`src/rtl/pipe_hazard_ctrl_pkg.sv`:
```
// Shared types and default widths for the pipeline hazard controller.
package pipe_hazard_ctrl_pkg;

  typedef enum logic {
    RUN  = 1'b0,
    HALT = 1'b1
  } state_t;

  localparam int CYC_W_DEF = 32;
  localparam int EVT_W_DEF = 16;

endpackage

```
`src/rtl/pipe_hazard_ctrl_evt_counter.sv`:
```
// Free-running event counter with synchronous clear and enable; wraps modulo 2^W.
module evt_counter #(
  parameter int W = 16
) (
  input  logic         clk,
  input  logic         clr,
  input  logic         en,
  output logic [W-1:0] count
);

  // NOTE: sequential state is written with non-blocking assignments only.
  always_ff @(posedge clk) begin
    if (clr)     count <= '0;
    else if (en) count <= count + W'(1);
  end

endmodule

```
`src/rtl/pipe_hazard_ctrl.sv`:
```
// Stall/flush/halt controller for a 5-stage pipeline with event counters.
module pipe_hazard_ctrl
  import pipe_hazard_ctrl_pkg::*;
#(
  parameter int CYC_W = CYC_W_DEF,
  parameter int EVT_W = EVT_W_DEF
) (
  input  logic             clk,
  input  logic             rst,
  input  logic             load_use,
  input  logic             jmp,
  input  logic             br_taken,
  input  logic             sys_halt,
  input  logic             go,
  output logic             pc_en,
  output logic             ifid_en,
  output logic             ifid_flush,
  output logic             idex_flush,
  output logic             halted,
  output logic [CYC_W-1:0] cyc_cnt,
  output logic [EVT_W-1:0] jmp_cnt,
  output logic [EVT_W-1:0] br_cnt,
  output logic [EVT_W-1:0] stall_cnt
);

  state_t state_q, state_d;
  logic   kill_q, go_q;
  logic   cyc_inc, jmp_inc, br_inc, stall_inc;

  always_ff @(posedge clk) begin
    if (rst) begin
      state_q <= RUN;
      kill_q  <= 1'b0;
      go_q    <= 1'b0;
    end else begin
      state_q <= state_d;
      kill_q  <= ifid_flush;
      go_q    <= go;
    end
  end

  // NOTE: every output of this block gets a default first so no latch is inferred.
  always_comb begin
    state_d    = state_q;
    pc_en      = 1'b0;
    ifid_en    = 1'b0;
    ifid_flush = 1'b0;
    idex_flush = 1'b0;
    halted     = 1'b0;
    cyc_inc    = 1'b0;
    jmp_inc    = 1'b0;
    br_inc     = 1'b0;
    stall_inc  = 1'b0;

    if (rst) begin
      ifid_flush = 1'b1;
      idex_flush = 1'b1;
    end else if (state_q == HALT) begin
      halted = 1'b1;
      if (go && !go_q) state_d = RUN;
    end else begin
      cyc_inc = 1'b1;
      pc_en   = 1'b1;
      ifid_en = 1'b1;
      // jmp/load_use right after a flush come from the squashed instruction.
      if (sys_halt) begin
        pc_en   = 1'b0;
        ifid_en = 1'b0;
        state_d = HALT;
      end else if (br_taken) begin
        ifid_flush = 1'b1;
        idex_flush = 1'b1;
        br_inc     = 1'b1;
      end else if (jmp && !kill_q) begin
        ifid_flush = 1'b1;
        jmp_inc    = 1'b1;
      end else if (load_use && !kill_q) begin
        pc_en      = 1'b0;
        ifid_en    = 1'b0;
        idex_flush = 1'b1;
        stall_inc  = 1'b1;
      end
    end
  end

  evt_counter #(.W(CYC_W)) u_cyc_cnt (
    .clk(clk), .clr(rst), .en(cyc_inc), .count(cyc_cnt)
  );

  evt_counter #(.W(EVT_W)) u_jmp_cnt (
    .clk(clk), .clr(rst), .en(jmp_inc), .count(jmp_cnt)
  );

  evt_counter #(.W(EVT_W)) u_br_cnt (
    .clk(clk), .clr(rst), .en(br_inc), .count(br_cnt)
  );

  evt_counter #(.W(EVT_W)) u_stall_cnt (
    .clk(clk), .clr(rst), .en(stall_inc), .count(stall_cnt)
  );

endmodule

```
`config.mk`:
```
export PLATFORM = asap7
export DESIGN_NAME = pipe_hazard_ctrl
export DESIGN_NICKNAME = d
export VERILOG_FILES = /design/src/rtl/pipe_hazard_ctrl_pkg.sv /design/src/rtl/pipe_hazard_ctrl_evt_counter.sv /design/src/rtl/pipe_hazard_ctrl.sv
export SDC_FILE = /design/constraint.sdc
export NUM_CORES = 1
export LEC_CHECK = 0
export BUFFER_PORTS_ARGS = -buffer_cell BUFx3_ASAP7_75t_R
export CORE_MARGIN = 1.5
export CORE_UTILIZATION = 55
export CORNER = TC
export CTS_CLUSTER_DIAMETER = 8
export DETAILED_ROUTE_END_ITERATION = 16
export PLACE_DENSITY = 0.91
export SLEW_MARGIN = 20
export SYNTH_ARGS = -nofsm -noshare
export SYNTH_HDL_FRONTEND = slang
export SYNTH_HIERARCHICAL = 1
export SYNTH_MINIMUM_KEEP_SIZE = 0
export SYNTH_SLANG_ARGS = --single-unit
```
`constraint.sdc`:
```
# times in ps, capacitances in fF
create_clock -name clk -period 473 [get_ports clk]
set_clock_uncertainty 15 [all_clocks]
set_input_delay 118.25 -clock clk [delete_from_list [all_inputs] [get_ports clk]]
set_output_delay 118.25 -clock clk [all_outputs]
set_load 3 [all_outputs]
```
Yosys cells after proc, flatten, opt, wreduce, memory -nomap -nowiden:

Cells that the tools add are included.

* output and inout port bits: 85
* word-level logic and storage cells: 52
* register bits after elaboration: 83
* bits of input ports: 7

* add/sub/neg operators: 4
* reductions and logical operators: 5
* multiplexer cells: 36

Operators with widths (count)
* adder 16 x 1 -> 16 bit (second input constant): 3
* 2-to-1 mux 1 bit: 36
* adder 32 x 1 -> 32 bit (second input constant): 1
* logical AND 1 bit: 3
* zero test 1 bit: 2

Logic depth before layout (Yosys ltp):

Gate-level depths: netlist of the first run.

* word-level depth: 8
* gate-level depth with buffers: 8

Modules after synthesis:

Netlist of the first run, hierarchy kept.

Modules (own cells, without submodules)
* evt_counter (u_br_cnt ...): cells each 95, instances 3, area each 11.941 µm², seq. area each 4.666 µm²
* evt_counter (u_cyc_cnt): cells each 190, instances 1, area each 23.911 µm², seq. area each 9.331 µm²
* pipe_hazard_ctrl: cells each 28, instances 1, area each 3.193 µm², seq. area each 0.875 µm²

Worst setup path after synthesis of the first run:

Ideal clock, no wire load.

* kind: input to register
* start point: in sys_halt
* end point: reg u_stall_cnt.count[7]
* arrival time: 336.1 ps
* stages: 8
* slack: 104.6 ps
* buffers on the path: 1
* setup time: 17.3 ps
* path through: INVx1 > AND3x1 > AND3x1 > INVx1 > BUFx2 > OR5x1 > XNOR2x2 > AND2x2

* word-level cells in the longest chain between the ends: 3

RTL lines
* start: declaration: line pipe_hazard_ctrl.sv:13 `input logic sys_halt,`
* 2-to-1 mux 1 bit: line pipe_hazard_ctrl.sv:66 `if (sys_halt) begin`
* 2-to-1 mux 1 bit: line pipe_hazard_ctrl.sv:58 `end else if (state_q == HALT) begin`
* 2-to-1 mux 1 bit: line pipe_hazard_ctrl.sv:55 `if (rst) begin`
* via stall_inc: line pipe_hazard_ctrl.sv:28 `logic cyc_inc, jmp_inc, br_inc, stall_inc;`
* end signal: assignment: line pipe_hazard_ctrl_evt_counter.sv:14 `else if (en) count <= count + W'(1);`
* end: declaration: line pipe_hazard_ctrl_evt_counter.sv:8 `output logic [W-1:0] count`

The timed path passes the listed nets, and every way through them passes these cells.
A chain may end at the register's enable or synchronous reset.

Worst setup path after layout of the first run:

* start point: in rst
* end point: out pc_en

* word-level cells in the longest chain between the ends: 1

RTL lines
* start: declaration: line pipe_hazard_ctrl.sv:9 `input logic rst,`
* 2-to-1 mux 1 bit: line pipe_hazard_ctrl.sv:55
* end: declaration: line pipe_hazard_ctrl.sv:15 `output logic pc_en,`

No other way between the ends.

==> impl_metrics.csv, run 1 <==
group,metric,value,unit
worst_hold_path,min_from,"go_q",
outcome,status,"finished clean",
yosys,synth_cells,503,
clocking,clk_latency,64,ps
sta,fin_crit,386,ps
sta,period_share,81.6,%
clocking,cts_root_buf,"BUFx4",
worst_hold_path,hold_depth,2,
power_and_ir_drop,comb_power_share,5.3,%
worst_setup_path,slowest_delay,38,ps
worst_setup_path,path_cells,"BUFx3, BUFx3, OR3x1, AOI21x1, BUFx3",
worst_setup_path,r2r_end,"u_stall_cnt/count[12]",
worst_setup_path,reg2reg_from,"state_q",
job,maxCapViolCount,0,
clocking,cts_buffers,9,
yosys,ys_ff_latch,83,
detailed_routing,wire_per_inst,1.83,microns
yosys,yosysTopAreaCellShare,38.5,%
detailed_routing,first_pass_iters,4,
placement,dp_worst_setup_slack,47.1,ps
detailed_routing,wl_m4,104,microns
finish,n_antenna_cell,0,
power_and_ir_drop,peakVddDrop,2.70,mV
floorplan,coreArea,112,sq um
floorplan,fp-row-count,39,
yosys,yosys.cell_count.top_type,"INVx1",
grt,grtUsageTotal,7.81,%
yosys,ys_warn_count,36,
yosys,seq_area_frac_synth,38.5,%
worst_setup_path,cpMaxStageDelayCell,"OR3x1",
clocking,clock_path_buffers,2,
sta,slew_headroom,68.8,%
floorplan,initial_core_util,56.2,%
detailed_routing,num_vias,4574,
finish,fillCellCount,545,
yosys,synthTopCellsByCount,"INVx1, DFFHQNx1, OR3x1",
sta,hold_violations,0,
floorplan,pin_count,92,
clocking,postCtsHoldBufs,0,
placement,hpwl,956,microns
sta,finalSetupViolCount,0,
sta,whs,50.6,ps
yosys,synth.largest_area_cell,"DFFHQNx1",
worst_setup_path,reg2reg_depth,6,
worst_setup_path,critPathKind,"in -> out",
placement,post-place-cells,654,
detailed_routing,drcViolationCount,0,
power_and_ir_drop,leakagePower,75.9,nW
yosys,synth_cell_types,31,
yosys,synth.area.top_cells,"DFFHQNx1, OR3x1, INVx1, AND3x1, XNOR2x2",
worst_setup_path,critical_path.most_common_cell,"BUFx3",
finish,nNetsFinal,594,
sta,drv_slew,0,
detailed_routing,drt_iter0_drc,86,
clocking,postCtsSetupBuffers,0,
worst_setup_path,arrival,253,ps
power_and_ir_drop,total_power,0.341,mW
detailed_routing,wl_m2,489,microns
yosys,synth_area,62.9,sq um
grt,grt_pass1_wl,2020,microns
detailed_routing,drt_wl_total,1230,microns
sta,rsz0062_at_grt,"no",
floorplan,die_w,13.7,microns
worst_hold_path,hp-class,"reg -> reg",
sta,fmaxAchievable,2590,MHz
clocking,tritoncts,"built",
clocking,clk_pin_slew,24,ps
clocking,post_cts_resize_count,0,
clocking,h-tree-depth,3,
clocking,cts.sinks,83,
power_and_ir_drop,p_int,0.261,mW
detailed_routing,ant_nets,0,
floorplan,die_area,188,sq um
sta,setup_ws,87.0,ps
floorplan,dieHeight,13.7,microns
power_and_ir_drop,clkPwrFrac,33.3,%
power_and_ir_drop,powerDensity,4690,nW/um^2
worst_hold_path,min_to,"state_q",
worst_setup_path,regToRegSetupSlack,120,ps
yosys,synth-async-reset-ratio,0,%
finish,syn_to_final_growth,15.6,%
power_and_ir_drop,p_switching,0.0798,mW
grt,grt-ovfl-total,0,
worst_setup_path,crit_start,"rst",
worst_setup_path,required,340,ps
yosys,avgSynthCellArea,0.125,sq um
placement,routabilityCongestion,0.519,
sta,worstMarginPinSlew,99.9,ps
yosys,synthFlopType,"DFFHQNx1",
worst_setup_path,cp_max_fo,15,
detailed_routing,wl_m3,597,microns
grt,grt_max_degree,33,
grt,grt_pass1_vias,4354,
yosys,synth_nets,510,
power_and_ir_drop,swShare,23.4,%
detailed_routing,vias_per_cell,6.84,
sta,tns,0,ps
finish,finalNonFillerCells,669,
worst_setup_path,endpoint_kind,"primary output",
power_and_ir_drop,power_frac_seq,61.4,%
worst_setup_path,start_kind,"input port",
finish,layout-drive-gt1-share,36.9,%
placement,io_buffers,91,
power groups by stage:
stage,Combinational [mW],Clock (mW),Sequential [mW]
floorplan,0.0129,0,0.218
global route,0.0189,0.121,0.209
finish,0.0180,0.114,0.209
CTS,0.0181,0.115,0.209
global placement,0.0179,0,0.218
detailed placement,0.0181,0,0.218
flip-flops by register name, summed over array words and instances, names as in the netlist:
signal             cells
go_q                   1
u_br_cnt/count        16
state_q                1
kill_q                 1
u_stall_cnt/count     16
u_cyc_cnt/count       32
u_jmp_cnt/count       16
cell type report:
cell class	count	area, sq um	share of cell area (%)
Timing Repair Buffer	93	8.14	11.2
Sequential cell	83	24.2	33.3
Clock buffer	13	1.25	1.72
Inverter	96	4.32	5.93
Tap cell	78	2.27	3.13
Clock inverter	2	0.146	0.200
Multi-Input combinational cell	304	32.4	44.6
kinds of logic after synthesis:
| logic type | Yosys count | synth area share, % |
|---|---|---|
| compound gates | 55 | 10.8 |
| xor+xnor | 28 | 7.34 |
| buf+inv | 116 | 10.0 |
| flops | 83 | 38.5 |
| simple gates | 221 | 33.4 |
critical path: cells and delay by family:
| family | cells | cell delay (ps) |
|---|---|---|
| buffers and inverters | 3 | 74 |
| and+or+nand+nor | 1 | 38 |
| AOI/OAI and AO/OA | 1 | 18 |
layout by cell type, fill, tap and decap left out, types with 4 or more instances in the layout:
cell type	n
XNOR2x1	9
BUFx4	9
INVx2	6
OA211x2	6
INVx1	89
OA21x2	4
OR3x1	55
DFFHQNx1	83
OAI21x1	24
AND3x1	39
AND2x2	30
OR2x2	16
OR4x2	15
AOI21x1	7
NAND2x1	17
AO21x1	8
OR4x1	24
NOR2x1	5
BUFx3	93
XNOR2x2	19
OR5x1	7
stage by stage:
| stage | cell area (sq um) | util (%) |
|---|---|---|
| after floorplan | 62.9 | - |
| after global placement | 71.4 | 63.7 |
| after detailed placement | 71.4 | 63.7 |
| after CTS | 72.8 | 64.9 |
| after global routing | 72.8 | 64.9 |
| final | 72.8 | 64.9 |
worst max-delay path by stage:
stage	end	slack (ps)	cells past startpoint
detailed placement	u_stall_cnt/count[12]	47	8
global route	pc_en	83	5
floorplan	u_stall_cnt/count[7]	105	8
finish	pc_en	87	5
CTS	pc_en	88	5
global placement	u_stall_cnt/count[13]	55	8
per-layer routing:
layer	vias to the layer above	part of all wire (%)	track usage [%]
M1	1828	-	-
M2	2419	40	17.6
M3	271	49	15.4
M4	56	8.5	2.64
M5	0	2.9	2.39
M6	0	0	0
M7	-	0	0
No activity file was read; power rests on OpenSTA's default activity.
==> inputs of run 2 (changes only) <==
==> constraint.sdc (replaced) <==
# times in ps, capacitances in fF
create_clock -name clk -period 390 [get_ports clk]
set_clock_uncertainty 15 [all_clocks]
set_input_delay 97.5 -clock clk [delete_from_list [all_inputs] [get_ports clk]]
set_output_delay 97.5 -clock clk [all_outputs]
set_load 3 [all_outputs]
==> run 2 against run 1 <==
Effect of this change:
- critical path depth decreased by 1
- register-to-register slack got worse by 62 ps
- largest cell class unchanged
- cell area increased by 1.3%
- combinational power increased by 26%
- flip-flop and latch count unchanged
- largest power group unchanged
- critical endpoint unchanged
==> impl_metrics.csv, run 2 (synthesized netlist as in run 1, its figures left out) <==
group,metric,value,unit
clocking,postCtsHoldBufs,0,
clocking,post_cts_resize_count,0,
grt,grt-ovfl-total,0,
worst_hold_path,min_to,"go_q",
worst_setup_path,regToRegSetupSlack,59,ps
worst_setup_path,start_kind,"flip-flop",
clocking,tritoncts,"built",
clocking,cts_root_buf,"BUFx4",
grt,grt_max_degree,33,
finish,layout-drive-gt1-share,37.6,%
grt,grt_pass1_wl,2000,microns
detailed_routing,drcViolationCount,0,
worst_setup_path,arrival,231,ps
grt,grtUsageTotal,7.79,%
outcome,status,"finished clean",
sta,fin_crit,343,ps
worst_hold_path,hp-class,"in -> reg",
finish,fillCellCount,603,
power_and_ir_drop,peakVddDrop,2.92,mV
finish,final_common_cell,"BUFx3",
sta,tns,0,ps
floorplan,dieHeight,13.7,microns
power_and_ir_drop,leakagePower,77.6,nW
placement,routabilityCongestion,0.502,
clocking,cts.sinks,83,
clocking,clock_path_buffers,2,
detailed_routing,drt_wl_total,1220,microns
clocking,postCtsSetupBuffers,0,
sta,slew_headroom,70.8,%
clocking,clk_latency,64,ps
detailed_routing,vias_per_cell,6.62,
sta,worstMarginPinSlew,93.4,ps
detailed_routing,ant_nets,0,
floorplan,die_area,188,sq um
floorplan,pin_count,92,
finish,n_antenna_cell,0,
sta,drv_slew,0,
sta,period_share,88.0,%
floorplan,fp-row-count,39,
placement,io_buffers,91,
finish,final_cell_mix,"BUFx3, INVx1, DFFHQNx1",
job,maxCapViolCount,0,
worst_setup_path,required,278,ps
worst_setup_path,path_cells,"INVx1, OR3x1, AOI21x1, BUFx3",
finish,nNetsFinal,600,
power_and_ir_drop,powerDensity,6020,nW/um^2
worst_setup_path,reg2reg_depth,6,
worst_setup_path,crit_start,"state_q",
placement,dp_worst_setup_slack,13.7,ps
worst_setup_path,cpMaxStageDelayCell,"DFFHQNx1",
worst_setup_path,endpoint_kind,"primary output",
worst_setup_path,r2r_end,"u_cyc_cnt/count[14]",
grt,grt_pass1_vias,4369,
detailed_routing,first_pass_iters,4,
sta,hold_violations,0,
detailed_routing,drt_iter0_drc,112,
worst_hold_path,hold_depth,2,
worst_setup_path,slowest_delay,75,ps
worst_hold_path,min_from,"go",
detailed_routing,wire_per_inst,1.81,microns
finish,syn_to_final_growth,17.1,%
clocking,cts_buffers,9,
finish,largest_register,"u_cyc_cnt/count",
sta,finalSetupViolCount,0,
detailed_routing,num_vias,4472,
floorplan,coreArea,112,sq um
clocking,clk_pin_slew,25,ps
worst_setup_path,critPathKind,"reg -> out",
worst_setup_path,reg2reg_from,"u_cyc_cnt/count[0]",
finish,largest_reg_flops,32,
sta,fmaxAchievable,2910,MHz
placement,hpwl,965,microns
clocking,h-tree-depth,3,
floorplan,initial_core_util,56.2,%
sta,setup_ws,46.8,ps
sta,rsz0062_at_grt,"no",
floorplan,die_w,13.7,microns
worst_setup_path,cp_max_fo,6,
-- run 2: power breakdown --
group	switching [mW]	internal, mW	total (mW)
sequential	0.00198	0.252	0.254
clock	0.0878	0.0798	0.168
combinational	0.0130	0.00962	0.0227
-- run 2: cell type report --
cell class,instances,area [sq um],area share (%)
Multi-Input combinational cell,304,32.4,44.0
Sequential cell,83,24.2,32.8
Timing Repair Buffer,99,8.66,11.7
Inverter,96,4.32,5.85
Tap cell,78,2.27,3.09
Clock buffer,13,1.62,2.20
Clock inverter,3,0.219,0.297
-- run 2: worst max path at each step --
stage | to | slack [ps] | cells after the start
final | pc_en | 47 | 4
after floorplan | u_stall_cnt/count[7] | 42 | 8
after global placement | u_stall_cnt/count[7] | 18 | 9
after global routing | pc_en | 37 | 4
after CTS | pc_en | 45 | 4
after detailed placement | u_stall_cnt/count[7] | 14 | 9
-- run 2: layer usage --
metal	vias to the layer above	wire, microns	track usage [%]	part of all wire, %
M7	-	0	0	0
M6	0	0	0	0
M3	244	602	15.6	49
M2	2335	472	16.8	39
M5	0	38	2.50	3.1
M4	51	109	3.01	8.9
M1	1842	-	-	-
-- run 2: through the flow --
stage          instances  hold WS [ps]  power, mW  util, %  cell area, sq um
2_1_floorplan        503          52.0      0.280        -              62.9
3_3_place_gp         660          53.1      0.287     64.2              71.9
3_5_place_dp         660          53.7      0.288     64.2              71.9
4_1_cts              676          33.9      0.445     65.8              73.7
5_1_grt              676          30.7      0.453     65.8              73.7
6_report             676          35.6      0.444     65.8              73.7
-- run 2: worst max-delay path: cells and delay by family (launching register included) --
kind / cells / cell delay [ps]
flip-flops: 1 / 75
buffers and inverters: 2 / 43
AND/OR/NAND/NOR: 1 / 32
AO/OA/AOI/OAI: 1 / 17
==> inputs of run 3 (changes only) <==
--- a/config.mk
+++ b/config.mk
@@ -5,13 +5,14 @@
 export SDC_FILE = /design/constraint.sdc
 export NUM_CORES = 1
 export LEC_CHECK = 0
+export ABC_AREA = 1
 export BUFFER_PORTS_ARGS = -buffer_cell BUFx3_ASAP7_75t_R
 export CORE_MARGIN = 1.5
 export CORE_UTILIZATION = 55
 export CORNER = TC
 export CTS_CLUSTER_DIAMETER = 8
 export DETAILED_ROUTE_END_ITERATION = 16
-export PLACE_DENSITY = 0.91
+export PLACE_DENSITY = 0.89
 export SLEW_MARGIN = 20
 export SYNTH_ARGS = -nofsm -noshare
 export SYNTH_HDL_FRONTEND = slang
==> run 3 against run 2 <==
Effect of this change:
- non-clock buffer count rose by 2
- critical path depth rose by 1
- sequential share of layout area is 6.9 points lower
- area after synthesis up 32%
- synthesized cell count is 29% higher
- final cell count rose by 23%
- flip-flop and latch count is the same
- die area up 24%
- count of clock-buffer cells in the layout fell by 2
- critical path type is now in -> out
- critical endpoint is now ifid_flush
- largest cell class unchanged
- highest routed layer unchanged
==> impl_metrics.csv, run 3 <==
group,metric,value,unit
job,maxCapViolCount,0,
sta,fmaxAchievable,2820,MHz
detailed_routing,ant_nets,0,
grt,grtUsageTotal,8.32,%
outcome,status,"finished clean",
finish,final_common_cell,"BUFx3",
detailed_routing,drcViolationCount,0,
worst_setup_path,critical_path.most_common_cell,"BUFx3",
sta,whs,32.9,ps
worst_setup_path,arrival,242,ps
yosys,synth.largest_area_cell,"DFFHQNx1",
worst_setup_path,critPathKind,"in -> out",
worst_setup_path,required,278,ps
grt,grt_max_degree,21,
grt,grt-ovfl-total,0,
clocking,cts_buffers,9,
placement,dp_worst_setup_slack,35.3,ps
worst_setup_path,endpoint_kind,"primary output",
finish,largest_reg_flops,32,
power_and_ir_drop,powerDensity,4760,nW/um^2
sta,rsz0062_at_grt,"no",
floorplan,initial_core_util,55.7,%
yosys,ys_warn_count,36,
finish,n_antenna_cell,0,
sta,period_share,91.0,%
worst_hold_path,hp-class,"in -> reg",
finish,finalNonFillerCells,834,
clocking,cts.sinks,83,
worst_hold_path,hold_depth,2,
yosys,synth.area.top_cells,"DFFHQNx1, NOR2x1, NOR2x2, NAND2x1, NAND3x1",
clocking,clock_path_buffers,2,
sta,drv_slew,0,
worst_setup_path,start_kind,"input port",
clocking,postCtsSetupBuffers,0,
grt,grt_pass1_vias,5280,
detailed_routing,drt_wl_total,1510,microns
power_and_ir_drop,peakVddDrop,2.15,mV
worst_setup_path,reg2reg_depth,10,
floorplan,pin_count,92,
yosys,synthFlopType,"DFFHQNx1",
clocking,postCtsHoldBufs,0,
yosys,yosys.cell_count.top_type,"INVx1",
worst_setup_path,cpMaxStageDelayCell,"BUFx3",
clocking,post_cts_resize_count,0,
clocking,h-tree-depth,3,
yosys,ys_ff_latch,83,
placement,post_dp_cell_area,91.6,sq um
placement,routabilityCongestion,0.581,
sta,setup_ws,35.2,ps
worst_setup_path,path_cells,"BUFx3, BUFx3, NOR2x1, AOI21x1, BUFx3",
finish,fillCellCount,770,
floorplan,fp-row-count,45,
finish,syn_to_final_growth,12.4,%
yosys,synth-async-reset-ratio,0,%
sta,worstMarginPinSlew,123,ps
finish,final_cell_mix,"BUFx3, INVx1, NOR2x1",
detailed_routing,first_pass_iters,4,
yosys,synthTopCellsByCount,"INVx1, NOR2x1, DFFHQNx1",
finish,layout-drive-gt1-share,36.6,%
yosys,synth_cells,651,
clocking,cts_root_buf,"BUFx4",
floorplan,coreArea,149,sq um
worst_setup_path,slowest_delay,43,ps
yosys,synth_area,82.9,sq um
power_and_ir_drop,total_power,0.443,mW
power_and_ir_drop,leakagePower,82.2,nW
clocking,clk_latency,66,ps
detailed_routing,num_vias,5306,
clocking,clk_pin_slew,27,ps
floorplan,die_w,15.3,microns
detailed_routing,wl_m4,119,microns
yosys,synth_cell_types,31,
sta,hold_violations,0,
yosys,synth_nets,658,
placement,hpwl,1240,microns
worst_setup_path,cp_max_fo,11,
sta,tns,0,ps
placement,io_buffers,91,
sta,slew_headroom,61.7,%
detailed_routing,drt_iter0_drc,77,
yosys,avgSynthCellArea,0.127,sq um
grt,grt_pass1_wl,2500,microns
placement,post-place-cells,818,
finish,largest_register,"u_cyc_cnt/count",
finish,final_util,62.6,%
floorplan,dieHeight,15.3,microns
yosys,yosysTopAreaCellShare,29.2,%
finish,nNetsFinal,746,
detailed_routing,wl_m3,780,microns
yosys,seq_area_frac_synth,29.2,%
clocking,tritoncts,"built",
detailed_routing,vias_per_cell,6.36,
detailed_routing,wl_m2,564,microns
floorplan,die_area,233,sq um
sta,fin_crit,355,ps
sta,finalSetupViolCount,0,
detailed_routing,wire_per_inst,1.81,microns
finish,final_area,93.2,sq um
[run 3: cell types whose count changed in the layout (fill, tap and decap cells not counted), sizes merged, moves of 13 or more]
cell,change
NAND3,+32
NAND2,+72
INV,+15
OR4,-36
AND3,-15
XNOR2,-28
NOR2,+127
AOI21,+20
OA21,+13
OR2,-16
NOR3,+20
OR3,-50
[run 3: layout make-up]
cell class              count  area (sq um)  share of cell area (%)
inverters                 109          5.28                    5.66
multi-input cells         435          50.6                    54.3
repair buffers            101          8.84                    9.48
clock inverters             5         0.423                   0.454
well taps                  90          2.62                    2.82
flip-flops and latches     83          24.2                    26.0
clock buffers              11          1.24                    1.33
[run 3: cell families after synthesis]
logic type / Yosys count / share of synthesized area, %
buffers and inverters: 133 / 9.76
DFF: 83 / 29.2
and+or+nand+nor: 342 / 47.7
AOI/OAI and AO/OA: 93 / 13.3
[run 3: worst paths after layout]
check | start | end | slack (ps)
worst max-delay path | rst | ifid_flush | 35
worst min-delay path | go | go_q | 33
worst max register to register | state_q | u_stall_cnt/count[13] | 75
worst min register to register | u_jmp_cnt/count[11] | u_jmp_cnt/count[11] | 53
[run 3: critical path, delay by kind of cell]
family | cells | cell delay (ps)
compound gates | 1 | 21
buf+inv | 3 | 91
simple gates | 1 | 29
[run 3: layer usage]
metal	global-route usage (%)	part of all wire (%)	vias up
M7	0	0	-
M6	0	0	0
M5	2.72	3.0	0
M4	2.57	7.9	57
M3	17.3	52	234
M2	17.7	37	2824
M1	-	-	2191
[run 3: report_power, final]
group | total [mW] | leakage (nW) | internal [mW] | switching (mW)
clock | 0.158 | 2.00 | 0.0634 | 0.0944
sequential | 0.253 | 18.2 | 0.252 | 0.00181
combinational | 0.0322 | 62.0 | 0.0106 | 0.0215
